[src/rtl/add_serial_sched.sv]
// -----------------------------------------------------------------------------
// add_serial_sched
//
// Round-robin scheduler that shares one bit-serial adder among N_REQ
// requesters. It handles one operation at a time:
//   IDLE  : picks a requester, latches its operands and its index.
//   ISSUE : pulses gnt and add_en for one cycle.
//   WAIT  : waits for add_done, then captures add_sum.
//   RESP  : presents the result on a valid/ready port.
// Every output is a register or is decoded from the state register only.
//
// Optional watchdog: define ADD_SERIAL_SCHED_WATCHDOG_EN. A WAIT with no
// add_done for TIMEOUT cycles then ends in RESP with rsp_sum=0, rsp_err=1.
// With the macro undefined, WAIT has no time limit and rsp_err is always 0.
//
// Ports
//   clk, rst          clock; asynchronous active-high reset
//   req[N_REQ]        level request per requester, held until gnt
//   a_in, b_in        packed operands, requester i at [i*WIDTH +: WIDTH]
//   gnt[N_REQ]        one-hot acceptance pulse, high during ISSUE
//   add_en            adder start pulse, high during ISSUE
//   add_a, add_b      latched operands driven to the adder
//   add_done, add_sum adder completion strobe and result
//   rsp_valid/ready   response handshake
//   rsp_id/sum/err    index of the response, its sum, watchdog abort flag
//   busy              high in every state except IDLE
// -----------------------------------------------------------------------------
module add_serial_sched #(
  parameter int N_REQ   = 4,
  parameter int WIDTH   = 8,
  parameter int TIMEOUT = 15
) (
  input  logic                       clk,
  input  logic                       rst,
  input  logic [N_REQ-1:0]           req,
  input  logic [N_REQ*WIDTH-1:0]     a_in,
  input  logic [N_REQ*WIDTH-1:0]     b_in,
  output logic [N_REQ-1:0]           gnt,
  output logic                       add_en,
  output logic [WIDTH-1:0]           add_a,
  output logic [WIDTH-1:0]           add_b,
  input  logic                       add_done,
  input  logic [WIDTH-1:0]           add_sum,
  output logic                       rsp_valid,
  input  logic                       rsp_ready,
  output logic [$clog2(N_REQ)-1:0]   rsp_id,
  output logic [WIDTH-1:0]           rsp_sum,
  output logic                       rsp_err,
  output logic                       busy
);

  localparam int IDW = $clog2(N_REQ);

  typedef enum logic [1:0] {
    S_IDLE,
    S_ISSUE,
    S_WAIT,
    S_RESP
  } state_t;

  state_t           state_q, state_d;
  logic [IDW-1:0]   ptr_q, ptr_d;
  logic [IDW-1:0]   rsp_id_q, rsp_id_d;
  logic [WIDTH-1:0] add_a_q, add_a_d;
  logic [WIDTH-1:0] add_b_q, add_b_d;
  logic [WIDTH-1:0] rsp_sum_q, rsp_sum_d;

`ifdef ADD_SERIAL_SCHED_WATCHDOG_EN
  localparam int WDW = $clog2(TIMEOUT + 1);
  logic [WDW-1:0] wd_cnt_q, wd_cnt_d;
  logic           rsp_err_q, rsp_err_d;
`endif

  // Round-robin pick: scan from the farthest offset back to ptr so the
  // requester closest to ptr (in wrap order) is the one left standing.
  logic           pick_valid;
  logic [IDW-1:0] pick_idx;
  logic [IDW-1:0] scan_idx;

  always_comb begin
    // NOTE: every signal assigned in a combinational block gets a default
    // first; a path that leaves one unassigned would infer a latch.
    pick_valid = 1'b0;
    pick_idx   = '0;
    scan_idx   = '0;
    for (int i = N_REQ - 1; i >= 0; i--) begin
      scan_idx = IDW'((int'(ptr_q) + i) % N_REQ);
      if (req[scan_idx]) begin
        pick_valid = 1'b1;
        pick_idx   = scan_idx;
      end
    end
  end

  always_comb begin
    state_d   = state_q;
    ptr_d     = ptr_q;
    rsp_id_d  = rsp_id_q;
    add_a_d   = add_a_q;
    add_b_d   = add_b_q;
    rsp_sum_d = rsp_sum_q;
`ifdef ADD_SERIAL_SCHED_WATCHDOG_EN
    wd_cnt_d  = wd_cnt_q;
    rsp_err_d = rsp_err_q;
`endif
    unique case (state_q)
      S_IDLE: begin
        if (pick_valid) begin
          add_a_d  = a_in[pick_idx*WIDTH +: WIDTH];
          add_b_d  = b_in[pick_idx*WIDTH +: WIDTH];
          rsp_id_d = pick_idx;
          state_d  = S_ISSUE;
        end
      end
      S_ISSUE: begin
        state_d = S_WAIT;
`ifdef ADD_SERIAL_SCHED_WATCHDOG_EN
        wd_cnt_d = '0;
`endif
      end
      S_WAIT: begin
        // A done strobe on the last allowed cycle beats the watchdog.
        if (add_done) begin
          rsp_sum_d = add_sum;
          state_d   = S_RESP;
`ifdef ADD_SERIAL_SCHED_WATCHDOG_EN
          rsp_err_d = 1'b0;
        end else if (wd_cnt_q == WDW'(TIMEOUT - 1)) begin
          rsp_sum_d = '0;
          rsp_err_d = 1'b1;
          state_d   = S_RESP;
        end else begin
          wd_cnt_d = wd_cnt_q + 1'b1;
`endif
        end
      end
      S_RESP: begin
        if (rsp_ready) begin
          ptr_d   = (rsp_id_q == IDW'(N_REQ - 1)) ? '0 : rsp_id_q + 1'b1;
          state_d = S_IDLE;
        end
      end
      default: state_d = S_IDLE;
    endcase
  end

  always_ff @(posedge clk or posedge rst) begin
    // NOTE: operand and result registers are reset along with the control
    // state, since every output must read 0 while rst is asserted.
    if (rst) begin
      state_q   <= S_IDLE;
      ptr_q     <= '0;
      rsp_id_q  <= '0;
      add_a_q   <= '0;
      add_b_q   <= '0;
      rsp_sum_q <= '0;
`ifdef ADD_SERIAL_SCHED_WATCHDOG_EN
      wd_cnt_q  <= '0;
      rsp_err_q <= 1'b0;
`endif
    end else begin
      // NOTE: state registers use non-blocking assignments so every flop
      // samples the values from before this edge, whatever the order.
      state_q   <= state_d;
      ptr_q     <= ptr_d;
      rsp_id_q  <= rsp_id_d;
      add_a_q   <= add_a_d;
      add_b_q   <= add_b_d;
      rsp_sum_q <= rsp_sum_d;
`ifdef ADD_SERIAL_SCHED_WATCHDOG_EN
      wd_cnt_q  <= wd_cnt_d;
      rsp_err_q <= rsp_err_d;
`endif
    end
  end

  // Outputs: registers or decodes of state_q only.
  assign gnt       = (state_q == S_ISSUE) ? (N_REQ'(1) << rsp_id_q) : '0;
  assign add_en    = (state_q == S_ISSUE);
  assign rsp_valid = (state_q == S_RESP);
  assign busy      = (state_q != S_IDLE);
  assign add_a     = add_a_q;
  assign add_b     = add_b_q;
  assign rsp_id    = rsp_id_q;
  assign rsp_sum   = rsp_sum_q;
`ifdef ADD_SERIAL_SCHED_WATCHDOG_EN
  assign rsp_err   = rsp_err_q;
`else
  assign rsp_err   = 1'b0;
`endif

endmodule

[config.mk]
export PLATFORM = asap7
export DESIGN_NAME = add_serial_sched
export DESIGN_NICKNAME = d
export VERILOG_FILES = /design/src/rtl/add_serial_sched.sv
export SDC_FILE = /design/constraint.sdc
export NUM_CORES = 1
export LEC_CHECK = 0
export ABC_AREA = 1
export BUFFER_PORTS_ARGS = -buffer_cell BUFx2_ASAP7_75t_R
export CORE_MARGIN = 0.5
export CORE_UTILIZATION = 40
export CORNER = TC
export CTS_BUF_LIST = BUFx4_ASAP7_75t_R BUFx8_ASAP7_75t_R
export DETAILED_ROUTE_END_ITERATION = 8
export GPL_TIMING_DRIVEN = 0
export PLACE_DENSITY = 0.72
export SLEW_MARGIN = 20
export SYNTH_ARGS = -nofsm -noshare
export SYNTH_HDL_FRONTEND = slang
export SYNTH_SLANG_ARGS = --single-unit
[constraint.sdc]
# times in ps, capacitances in fF
create_clock -name clk -period 310 [get_ports clk]
set_input_delay 15.5 -clock clk [delete_from_list [all_inputs] [get_ports clk]]
set_output_delay 15.5 -clock clk [all_outputs]
set_load 2 [all_outputs]
Yosys cells after proc, flatten, opt, wreduce, memory -nomap -nowiden
Index checks and enable logic that the tools add are counted.

Add/subtract/negate cells: 4. Magnitude comparators: 4. Eq/ne operators: 7. Shift-type cells: 3. Multiplexer cells: 22. Reductions and logical operators: 6.

Operators with widths (count): variable part select 32 x 6 -> 8 bit (2); 2-to-1 mux 2 bit (8); less-than comparator 2 x 3 -> 1 bit (second input constant) (4); binary-select mux 1 bit (select 2 bit) (4); 2-to-1 mux 1 bit (8); case mux 2 bit (4 select lines) (1); equality test 2 bit (second input constant) (3); AND reduction 2 bit (3); adder 2 x 1 -> 2 bit (second input constant) (2); adder 2 bit (second input constant) (2); 2-to-1 mux 4 bit (1); != test 2 bit (second input constant) (2); left shift 1 x 2 -> 4 bit (first input constant) (1); AND reduction 3 bit (1); equality test 2 x 1 -> 1 bit (second input constant) (1); logical NOT 2 bit (1); != test 2 x 1 -> 1 bit (second input constant) (1); nonzero test 2 bit (1).

Register bits: 30. Word-level logic and storage cells: 52.

Depth between registers and ports, before layout
Gate-level depths: netlist of run 1.

Word-level depth: 9. Depth in mapped cells: 12. Mapped depth without buffers: 12.

Worst setup path before layout of run 1
OpenSTA, ideal clock, no wires.

Path type: register to register. From: register ptr_q[0]. To: register add_a_q[0] (netlist: add_a[0]). Library setup time: 21.3 ps. Arrival: 319.0 ps. Data required time: 288.7 ps. Slack: -30.3 ps. Stages on the path, launching flop included: 13. Buffers on the path: 2. Clock period less this slack: 340.3 ps. Cells stage by stage: DFFASRHQNx1 > BUFx6f > XOR2x2 > INVx4 > NAND2x2 > NAND2x1 > OAI21x1 > NAND2x2 > NAND2x2 > BUFx3 > OR2x2 > NAND3x1 > NAND2x2.

Cells in the longest elaborated chain, start to end: 8. Elaborated cells between the ends (all ways): 21. Classes of those cells: add/sub: 3; shift: 1; mux: 16; reduce/logical: 1.

Ends and longest elaborated chain: start: declaration (RTL line 62) `logic [IDW-1:0] ptr_q, ptr_d;`; start signal: assignment (RTL line 165) `ptr_q <= ptr_d;`; adder 2 bit (RTL line 87) `scan_idx = IDW'((int'(ptr_q) + i) % N_REQ);`; binary-select mux 1 bit (select 2 bit) (RTL line 88) `if (req[scan_idx]) begin`; 2-to-1 mux 1 bit (implied by the code) (RTL line 88); 2-to-1 mux 2 bit / 2-to-1 mux 1 bit (equally long branches) (4 in series) (RTL line 88); variable part select 32 x 6 -> 8 bit / AND reduction 2 bit (equally long branches); end signal: assignment (RTL line 154) `add_a_q <= '0;`; end signal: assignment (RTL line 167) `add_a_q <= add_a_d;`; end: declaration (RTL line 64) `logic [WIDTH-1:0] add_a_q, add_a_d;`.

Several ways; a longest one is shown, not always the timed one. The select of a mux whose other input is x is not followed. A chain may end at the register's enable or synchronous reset.

Worst setup path in the final report of run 1
From: register ptr_q[0]. To: register add_b_q[3] (netlist: add_b[3]).

Cells in the longest elaborated chain, start to end: 8. Elaborated cells between the ends (all ways): 21. Classes of those cells: add/sub: 3; shift: 1; mux: 16; reduce/logical: 1.

Ends and longest elaborated chain: adder 2 bit (RTL line 87); binary-select mux 1 bit (select 2 bit) (RTL line 88); 2-to-1 mux 1 bit (implied by the code) (RTL line 88); 2-to-1 mux 2 bit / 2-to-1 mux 1 bit (equally long branches) (4 in series) (RTL line 88); variable part select 32 x 6 -> 8 bit / AND reduction 2 bit (equally long branches); end signal: assignment (RTL line 155) `add_b_q <= '0;`; end signal: assignment (RTL line 168) `add_b_q <= add_b_d;`; end: declaration (RTL line 65) `logic [WIDTH-1:0] add_b_q, add_b_d;`.

Several ways; a longest one is shown, not always the timed one. The select of a mux whose other input is x is not followed.

==> summary.md, run 1 <==
| Metric | Value |
|---|---|
| Via count | 3299 |
| Worst path required time | between 300 and 400 ps |
| Initial DRC count | 29 |
| Grt ovf | 0 |
| PD cells | 24900 nW/um2 |
| MaxCap Viol Count | 0 |
| Leading cell type in the layout, fill and taps excluded | BUFx2 |
| Core Box Area | 90.8 um2 |
| RR Startpoint | ptr_q[0]$_DFFE_PP0P_ |
| Min setup slack post-route | -38.2 ps |
| Die height | 10.7 um |
| Root Buffer | BUFx4 |
| Skew-Pair Late Insertion Delay | 53 ps |
| Worst path most repeated cell | NAND2x2 |
| RSZ-0062 raised after global routing | true |
| Crit Path Max Fanout | 10 |
| Register area share after synthesis | 30.3% |
| Synth Warn # | 1 |
| Vias in the first global route | 3318 |
| CP cell instances | BUFx6f > XOR2x2 > INVx4 > NAND2x2 > NAND2x1 > OAI21x1 > NAND2x2 > NAND2x2 > BUFx6f > OR2x2 > NAND3x1 > NAND2x2 |
| Critical-path top delay cell | DFFASRHQNx1 |
| DIE AREA | 114 um2 |
| #FFs+latches synth | 30 |
| Final period util | 112% |
| Number of H-tree levels | 2 |
| Share of cells above drive strength 1 | 45.3% |
| WP data arrival | 384 ps |
| Die X | ~11 um |
| Failing checks | setup timing |
| HPWL Detailed | 667 um |
| Final Power | around 0.0014 W |
| Critical path startpoint category | flip-flop |
| Mapped Area | 37.5 um2 |
| Placer Congestion | between 0.5 and 0.6 |
| All-layer global routing usage | approximately a tenth |
| Flop2flop setup slack | -38 ps |
| Final slew viol count | 0 |
| Routed Antenna Nets | 0 |
| Status | finished, violations left |
| First-pass GRT wire length | 1.40 mm |
| Inserted Clock Buffers | 5 |
| M4 WL | 74 um |
| Reg2reg end | add_b[3]$_DFFE_PP0P_ |
| Reg2reg path depth | 12 |
| Area grow syn2layout | 45.5% |
| Setup CP Type | reg2reg |
| Clock transition at path regs | 20 ps |
| Pin count of the biggest net entering global routing | 14 |
| Max frequency | 2.87 GHz |
| Crit path capture type | flip-flop |
| M3 wire len | 429 um |
| Drt wl/cell | around 1.5 um |
| Hold Slack | ~0.15 ps |
| Drt pass-1 iters | 2 |
| Buffers on Ports | 112 |
| Hold path depth | 4 |
| Post-route DRC | 0 |
| Pleak | 40.2 nW |
| Ant diodes | 0 |
| Detailed Route WL | 856 um |
| Starting Density | 41.3% |
| Layout Nets | 593 |
| Measured slew at the worst slew-check pin | approximately 110 ps |
| Core Rows | 35 |
| CTS tree | done |
| Post-synth cell types | 25 |
| Commonest cells after routing, fill and taps aside | BUFx2 (144), INVx1 (58), AOI21x1 (43) |
| Hold Startpoint | a_in[14] |
| Setup TNS | -556 ps |
| Skew final | between 2 and 2.5 ps |
| Avg Cell Area, Syn | 0.118 um2 |
| Total I/O pin count | around 110 |
| DR vias/cell | 5.65 |
| Fin. Hold Viols | 0 |
| Max incr delay on CP | 71 ps |
| Max IR drop VDD | ~0.0083 V |
| Relative slew slack | around 65% |
| Bufs on Longest Clock Path | 2 |
| Cells after synthesis | 319 |
| M2 WL | 320 um |
| Hold Path Sink | add_a[6]$_DFFE_PP0P_ |
| CTS sink count | 30 |
| Minimum clock period | 348 ps |
| Worst hold-check path type | in2reg |
| # setup viols final | 18 |
timing repair:
action / 4_1_cts / 5_1_grt
pin swaps: 6 / 10
endpoints found under the hold margin: 22 / 2
endpoints found under the setup margin: 18 / 19
cloned: 1 / 1
hold buffers: 25 / 2
gates resized for setup: 5 / 14
setup buffers: 9 / 6
cell usage after synthesis:
| cell type | n | share of area, % |
|---|---|---|
| BUFx2 | 9 | 1.7 |
| INVx3 | 2 | 0.39 |
| AOI211x1 | 1 | 0.47 |
| AND3x1 | 9 | 2.1 |
| TIELOx1 | 1 | 0.12 |
| AOI21x1 | 43 | 13 |
| AO21x1 | 32 | 7.5 |
| INVx2 | 1 | 0.16 |
| NAND3x1 | 13 | 5.6 |
| NAND2x2 | 16 | 6.2 |
| OR3x1 | 1 | 0.23 |
| INVx1 | 59 | 6.9 |
| NAND2x1 | 22 | 5.1 |
| AND2x2 | 4 | 0.93 |
| OR2x2 | 22 | 5.1 |
| INVx4 | 1 | 0.23 |
| AND2x4 | 1 | 0.39 |
| DFFASRHQNx1 | 30 | 30 |
| TIEHIx1 | 1 | 0.12 |
| XOR2x2 | 2 | 0.86 |
| NOR2x1 | 37 | 8.6 |
| INVx8 | 1 | 0.39 |
| OAI21x1 | 6 | 1.9 |
| BUFx6f | 1 | 0.39 |
| BUFx3 | 4 | 0.93 |
worst max path at each step:
stage	start	endpoint	depth (start not counted)
after floorplan	ptr_q[0]$_DFFE_PP0P_	add_a[1]$_DFFE_PP0P_	11
after global placement	ptr_q[0]$_DFFE_PP0P_	add_a[6]$_DFFE_PP0P_	11
after detailed placement	ptr_q[0]$_DFFE_PP0P_	add_b[0]$_DFFE_PP0P_	11
after CTS	ptr_q[0]$_DFFE_PP0P_	add_b[3]$_DFFE_PP0P_	12
after global routing	ptr_q[0]$_DFFE_PP0P_	add_b[2]$_DFFE_PP0P_	12
final	ptr_q[0]$_DFFE_PP0P_	add_b[3]$_DFFE_PP0P_	12
layer usage:
layer	up-vias	share of wire (%)	track usage (%)
M3	196	50	20.9
M1	1340	-	-
M7	-	0	0
M2	1706	37	21.2
M4	57	8.6	2.56
M5	0	3.6	1.87
M6	0	0	0
power by group:
group	internal, W	total [W]	switching [W]
Sequential	0.000200	0.000245	0.0000445
Combinational	0.000444	0.00101	0.000568
Clock	0.0000612	0.000101	0.0000394
area by class of cell:
cell class | count | area, um2
buffer | 14 | 1.56
clock buffer | 8 | 1.04
fill | 537 | 36.2
inverter | 64 | 3.08
multi-input combinational | 210 | 22.1
sequential | 30 | 11.4
tap | 70 | 2.04
tie | 31 | 1.36
timing repair buffer | 157 | 12.0
registers in the layout, summed over array words and instances, names as in the netlist:
signal / count
add_b: 8
rsp_sum: 8
ptr_q: 2
state_q: 2
add_a: 8
rsp_id: 2
kinds of logic after synthesis:
| logic type | share of synthesized area [%] |
|---|---|
| flip-flops | 30.3 |
| buffers and inverters | 11.1 |
| XOR/XNOR | 0.855 |
| AND/OR/NAND/NOR | 34.3 |
| other | 0.233 |
| AO/OA/AOI/OAI | 23.2 |
metrics by stage:
stage	util, %	worst slack, ps	area [um2]	std cells
2_1_floorplan	-	-25.7	39.0	348
3_3_place_gp	54.1	-51.6	49.2	530
3_5_place_dp	54.4	-51.8	49.5	532
4_1_cts	58.7	-35.9	53.3	575
5_1_grt	60.1	-47.9	54.6	584
6_report	60.1	-38.2	54.6	584
worst max-delay path: cells and delay by family, from the launching register on:
kind                      cells  cell delay, ps
xor gates and xnor gates      1              45
buffers and inverters         3              70
and+or+nand+nor               7             114
DFF                           1              71
AOI/OAI and AO/OA             1              27
Note: power is estimated with default switching activity, not from simulation.
==> run 2: changes to the inputs <==
--- a/config.mk
+++ b/config.mk
@@ -14,6 +14,7 @@
 export DETAILED_ROUTE_END_ITERATION = 8
 export GPL_TIMING_DRIVEN = 0
 export PLACE_DENSITY = 0.72
+export SETUP_SLACK_MARGIN = 50.0
 export SLEW_MARGIN = 20
 export SYNTH_ARGS = -nofsm -noshare
 export SYNTH_HDL_FRONTEND = slang
==> summary.md, run 2 (synthesized netlist as in run 1, its figures left out) <==
| Metric | Value |
|---|---|
| Crit Path Max Fanout | 8 |
| M3 wire len | between 400 and 500 um |
| Clock transition at path regs | 20 ps |
| Skew final | about 3.1 ps |
| CTS tree | done |
| Crit path capture type | flip-flop |
| DR vias/cell | 5.53 |
| Drt wl/cell | between 1 and 1.5 um |
| RR Startpoint | ptr_q[0]$_DFFE_PP0P_ |
| Total I/O pin count | 114 |
| # setup viols final | 18 |
| Root Buffer | BUFx4 |
| Status | finished, violations left |
| Critical path startpoint category | flip-flop |
| WP data arrival | 382 ps |
| Worst hold-check path type | in2reg |
| Hold Startpoint | a_in[5] |
| Measured slew at the worst slew-check pin | between 70 and 80 ps |
| Flop2flop setup slack | -37 ps |
| Final Cell Area | approximately 55 um2 |
| Bufs on Longest Clock Path | 2 |
| Number of H-tree levels | 2 |
| Hold path depth | 5 |
| MaxCap Viol Count | 0 |
| Skew-Pair Late Insertion Delay | between 50 and 60 ps |
| Reg2reg end | add_a[5]$_DFFE_PP0P_ |
| All-layer global routing usage | 9.59% |
| Leading cell type in the layout, fill and taps excluded | BUFx2 |
| Core Util, Final | between 60 and 70% |
| PD cells | 24700 nW/um2 |
| Ant diodes | 0 |
| Area grow syn2layout | 47.9% |
| Placer Congestion | 0.536 |
| Inserted Clock Buffers | 5 |
| Min setup slack post-route | -36.6 ps |
| Routed Antenna Nets | 0 |
| HPWL Detailed | 676 um |
| Core Rows | 35 |
| Max frequency | 2.89 GHz |
| Die height | roughly 11 um |
| Worst path required time | ~350 ps |
| Minimum clock period | 347 ps |
| Die X | around 11 um |
| Layout Nets | 601 |
| Max IR drop VDD | 0.00831 V |
| Final slew viol count | 0 |
| Detailed Route WL | 867 um |
| Post-route DRC | 0 |
| Setup CP Type | reg2reg |
| Drt pass-1 iters | 3 |
| Hold Path Sink | add_a[5]$_DFFE_PP0P_ |
| Vias in the first global route | around 3300 |
| Pleak | around 40 nW |
| First-pass GRT wire length | 1.39 mm |
| M2 WL | 305 um |
| Share of cells above drive strength 1 | 47.1% |
| Fin. Hold Viols | 2 |
| CTS sink count | 30 |
| # fillers | about 520 |
| Pin count of the biggest net entering global routing | 14 |
| Via count | 3276 |
| Grt ovf | 0 |
| Starting Density | about two fifths |
| DIE AREA | 114 um2 |
| Failing checks | hold timing, setup timing |
| Placed Area | 49.5 um2 |
| Core Box Area | 90.8 um2 |
| RSZ-0062 raised after global routing | true |
| Setup TNS | -553 ps |
| Relative slew slack | approximately 78% |
| Final period util | 112% |
| Buffers on Ports | 112 |
| Commonest cells after routing, fill and taps aside | BUFx2 (152), INVx1 (58), AOI21x1 (43) |
| Initial DRC count | 37 |
| M4 WL | 81 um |
| Reg2reg path depth | 12 |
| Hold Slack | -0.259 ps |
[run 2: stage by stage]
| stage | power (W) | setup WS (ps) | hold WS (ps) | cells |
|---|---|---|---|---|
| after floorplan | 0.00100 | -25.7 | 23.4 | 348 |
| after global placement | 0.00115 | -52.5 | 40.6 | 530 |
| after CTS | 0.00131 | -37.1 | 0.0271 | 585 |
| after detailed placement | 0.00116 | -55.4 | 31.4 | 532 |
| after global routing | 0.00143 | -47.4 | 0.498 | 592 |
| final | 0.00137 | -36.6 | -0.259 | 592 |
[run 2: metal layers]
layer  vias up  share of wire [%]  global-route usage (%)
M5           0                3.7                    2.13
M3         188                 52                    21.2
M6           0                  0                       0
M7           -                  0                       0
M1        1356                  -                       -
M4          56                9.3                    2.92
M2        1676                 35                    20.0
[run 2: critical path, stage by stage (launching register included)]
cell and delay (ps):
DFFASRHQNx1 71, BUFx6f 30, XOR2x2 46, OAI21x1 20, NAND2x1 19, OAI21x1 19
BUFx6f 24, NAND2x2 10, OAI21x1 14, BUFx6f 27, NAND2x1 18, AOI21x1 13
AOI21x1 12
[run 2: final cells by class]
class / count / area, um2 / share of cell area (%)
Buffer: 14 / 1.79 / 3.23
Clock buffer: 6 / 0.685 / 1.24
Clock inverter: 2 / 0.146 / 0.263
Inverter: 64 / 3.06 / 5.52
Multi-Input combinational cell: 210 / 22.4 / 40.4
Sequential cell: 30 / 11.4 / 20.5
Tap cell: 70 / 2.04 / 3.68
Tie cell: 31 / 1.36 / 2.44
Timing Repair Buffer: 165 / 12.6 / 22.7
[run 2: repair_timing]
| action | in CTS | in global routing |
|---|---|---|
| cloned | 1 | 0 |
| gates resized for setup | 2 | 18 |
| hold buffers | 35 | 0 |
| endpoints found under the setup margin | 19 | 19 |
| pin swaps | 5 | 10 |
| setup buffers | 9 | 7 |
| endpoints found under the hold margin | 25 | 0 |
[run 2: power breakdown]
group / switching, W / leakage, nW / internal, W
registers: 0.0000453 / 5.23 / 0.000200
logic: 0.000584 / 35.0 / 0.000458
clock network: 0.0000422 / 0.989 / 0.0000422
total: 0.000672 / 41.2 / 0.000700
[run 2: worst max path at each step]
stage	from	to	slack, ps
detailed placement	ptr_q[0]$_DFFE_PP0P_	add_b[7]$_DFFE_PP0P_	-55
global route	ptr_q[0]$_DFFE_PP0P_	add_b[2]$_DFFE_PP0P_	-47
finish	ptr_q[0]$_DFFE_PP0P_	add_a[5]$_DFFE_PP0P_	-37
CTS	ptr_q[0]$_DFFE_PP0P_	add_b[2]$_DFFE_PP0P_	-37
global placement	ptr_q[0]$_DFFE_PP0P_	add_b[7]$_DFFE_PP0P_	-52
floorplan	ptr_q[0]$_DFFE_PP0P_	add_a[1]$_DFFE_PP0P_	-26
==> run 3: changes to the inputs <==
--- a/config.mk
+++ b/config.mk
@@ -7,13 +7,14 @@
 export LEC_CHECK = 0
 export ABC_AREA = 1
 export BUFFER_PORTS_ARGS = -buffer_cell BUFx2_ASAP7_75t_R
+export CAP_MARGIN = 20
 export CORE_MARGIN = 0.5
-export CORE_UTILIZATION = 40
+export CORE_UTILIZATION = 47
 export CORNER = TC
 export CTS_BUF_LIST = BUFx4_ASAP7_75t_R BUFx8_ASAP7_75t_R
 export DETAILED_ROUTE_END_ITERATION = 8
 export GPL_TIMING_DRIVEN = 0
-export PLACE_DENSITY = 0.72
+export PLACE_DENSITY = 0.82
 export SETUP_SLACK_MARGIN = 50.0
 export SLEW_MARGIN = 20
 export SYNTH_ARGS = -nofsm -noshare
==> summary.md, run 3 (synthesized netlist as in run 1, its figures left out) <==
| Metric | Value |
|---|---|
| Combinational Power Share | about three quarters |
| Crit path capture type | flip-flop |
| Measured slew at the worst slew-check pin | 73.6 ps |
| Placer Congestion | roughly 0.58 |
| Detailed Route WL | between 800 and 900 um |
| Pleak | 41.7 nW |
| Bufs on Longest Clock Path | 2 |
| HPWL Detailed | ~650 um |
| Max frequency | 2.86 GHz |
| Min setup slack post-route | -40.2 ps |
| Share of cells above drive strength 1 | 47.2% |
| GRT M2 Usage | 23.5% |
| Pin count of the biggest net entering global routing | 14 |
| Fin. Hold Viols | 1 |
| Commonest cells after routing, fill and taps aside | BUFx2 (157), INVx1 (58), AOI21x1 (43) |
| Max IR drop VDD | 0.00739 V |
| RSZ-0062 raised after global routing | true |
| Drt pass-1 iters | 4 |
| Grt ovf | 0 |
| Worst path required time | 349 ps |
| Dpl cells | between 500 and 600 |
| Top Usage Layer GRT | M3 |
| Drt wl/cell | 1.48 um |
| Clock transition at path regs | roughly 22 ps |
| # setup viols final | 19 |
| Relative slew slack | 77.0% |
| Core Box Area | 76.5 um2 |
| Final slew viol count | 0 |
| Die X | 9.93 um |
| Switching share of power | 48.4% |
| Sequential Power Share | between 15 and 20% |
| Vias in the first global route | 3381 |
| M3 global-route usage | 24.5% |
| DR vias/cell | 5.63 |
| Number of H-tree levels | 2 |
| Hold Slack | -0.526 ps |
| CTS sink count | 30 |
| Buffers on Ports | between 100 and 150 |
| First-pass GRT wire length | 1.44 mm |
| Core Rows | 32 |
| Final period util | 113% |
| Status | finished, violations left |
| Total I/O pin count | about 110 |
| Minimum clock period | 350 ps |
| Crit Path Max Fanout | 10 |
| DIE AREA | 98.7 um2 |
| Inserted Clock Buffers | 5 |
| Ant diodes | 0 |
| Routed Antenna Nets | 0 |
| Worst hold-check path type | in2reg |
| Psw | about 0.00067 W |
| Skew-Pair Late Insertion Delay | 54 ps |
| # fillers | approximately 420 |
| Failing checks | hold timing, setup timing |
| Layout Nets | ~610 |
| Skew final | around 2.8 ps |
| PD cells | 24700 nW/um2 |
| Initial DRC count | 29 |
| Post-route DRC | 0 |
| Final std cells w/o fill | 596 |
| Area grow syn2layout | 48.6% |
| Clk pwr share | 6.3% |
| WP data arrival | 389 ps |
| CTS tree | done |
| All-layer global routing usage | 11.3% |
| Pint | 0.000710 W |
| Starting Density | 49.0% |
| Root Buffer | BUFx4 |
| Final Power | 0.00138 W |
| Leading cell type in the layout, fill and taps excluded | BUFx2 |
| Die height | 9.93 um |
| Global Route M4 Usage | 3.98% |
| MaxCap Viol Count | 0 |
| Via count | 3358 |
| Critical path startpoint category | flip-flop |
| Setup CP Type | reg2reg |
-- run 3: cell types whose count changed in the layout (fill, tap and decap cells not counted), sizes merged --
| cell | delta |
|---|---|
| BUF | +10 |
-- run 3: path summary, 6_finish.rpt --
check | startpoint | endpoint | slack, ps | depth (start not counted)
setup / recovery | ptr_q[0]$_DFFE_PP0P_ | add_b[1]$_DFFE_PP0P_ | -40 | 12
hold / removal | a_in[24] | add_a[0]$_DFFE_PP0P_ | -0.5 | 5
setup reg to reg | ptr_q[0]$_DFFE_PP0P_ | add_b[1]$_DFFE_PP0P_ | -40 | 12
hold reg to reg | state_q[0]$_DFFE_PP0P_ | state_q[1]$_DFFE_PP0P_ | 68 | 1
max in group asynchronous | rst | rsp_sum[6]$_DFFE_PP0P_ | 243 | 5
min in group asynchronous | rst | add_b[4]$_DFFE_PP0P_ | 5 | 4
-- run 3: repair_timing --
item / 4_1_cts / 5_1_grt
setup buffers: 12 / 8
endpoints found under the hold margin: 27 / 1
pin swaps: 7 / 6
resized for setup: 7 / 14
hold buffers: 38 / 1
cloned: 2 / 1
endpoints found under the setup margin: 19 / 19
-- run 3: cell type report --
cell class                 count  area [um2]  share of cell area (%)
multi-input combinational    210        22.1                    39.7
timing repair buffer         175        13.5                    24.2
clock buffer                   6       0.685                    1.23
tie                           31        1.36                    2.43
clock inverter                 2       0.146                   0.262
buffer                        14        1.60                    2.88
tap                           64        1.87                    3.35
sequential                    30        11.4                    20.4
inverter                      64        3.08                    5.52
-- run 3: layer usage --
layer,part of all wire (%),vias to the layer above,routed length (um)
M5,4.0,0,35
M7,0,-,0
M1,-,1376,-
M4,10,56,89
M2,34,1717,299
M6,0,0,0
M3,52,209,461
-- run 3: power groups by stage --
stage / logic [W] / registers (W) / clock network, W
finish: 0.00104 / 0.000246 / 0.0000861
global placement: 0.000896 / 0.000247 / 0
CTS: 0.000988 / 0.000246 / 0.0000865
detailed placement: 0.000908 / 0.000249 / 0
global route: 0.00109 / 0.000250 / 0.0000896
floorplan: 0.000760 / 0.000243 / 0
-- run 3: critical path, cell delays in order, from the launching register on --
cell,delay [ps]
DFFASRHQNx1,73
BUFx6f,30
XOR2x2,45
INVx4,14
NAND2x2,14
NAND2x1,12
OAI21x1,25
NAND2x2,18
NAND2x2,23
BUFx6f,27
OR2x2,22
NAND3x1,13
NAND2x2,14
-- run 3: metrics by stage --
stage / area [um2] / hold slack, ps / utilization, % / setup WS (ps) / setup TNS [ps]
global placement: 49.1 / 40.2 / 64.1 / -51.0 / -795
CTS: 54.3 / 0.0426 / 71.0 / -36.1 / -531
global route: 55.7 / 0.368 / 72.8 / -47.7 / -770
detailed placement: 49.4 / 33.3 / 64.5 / -53.8 / -857
floorplan: 39.0 / 23.4 / - / -25.7 / -406
finish: 55.7 / -0.526 / 72.8 / -40.2 / -637
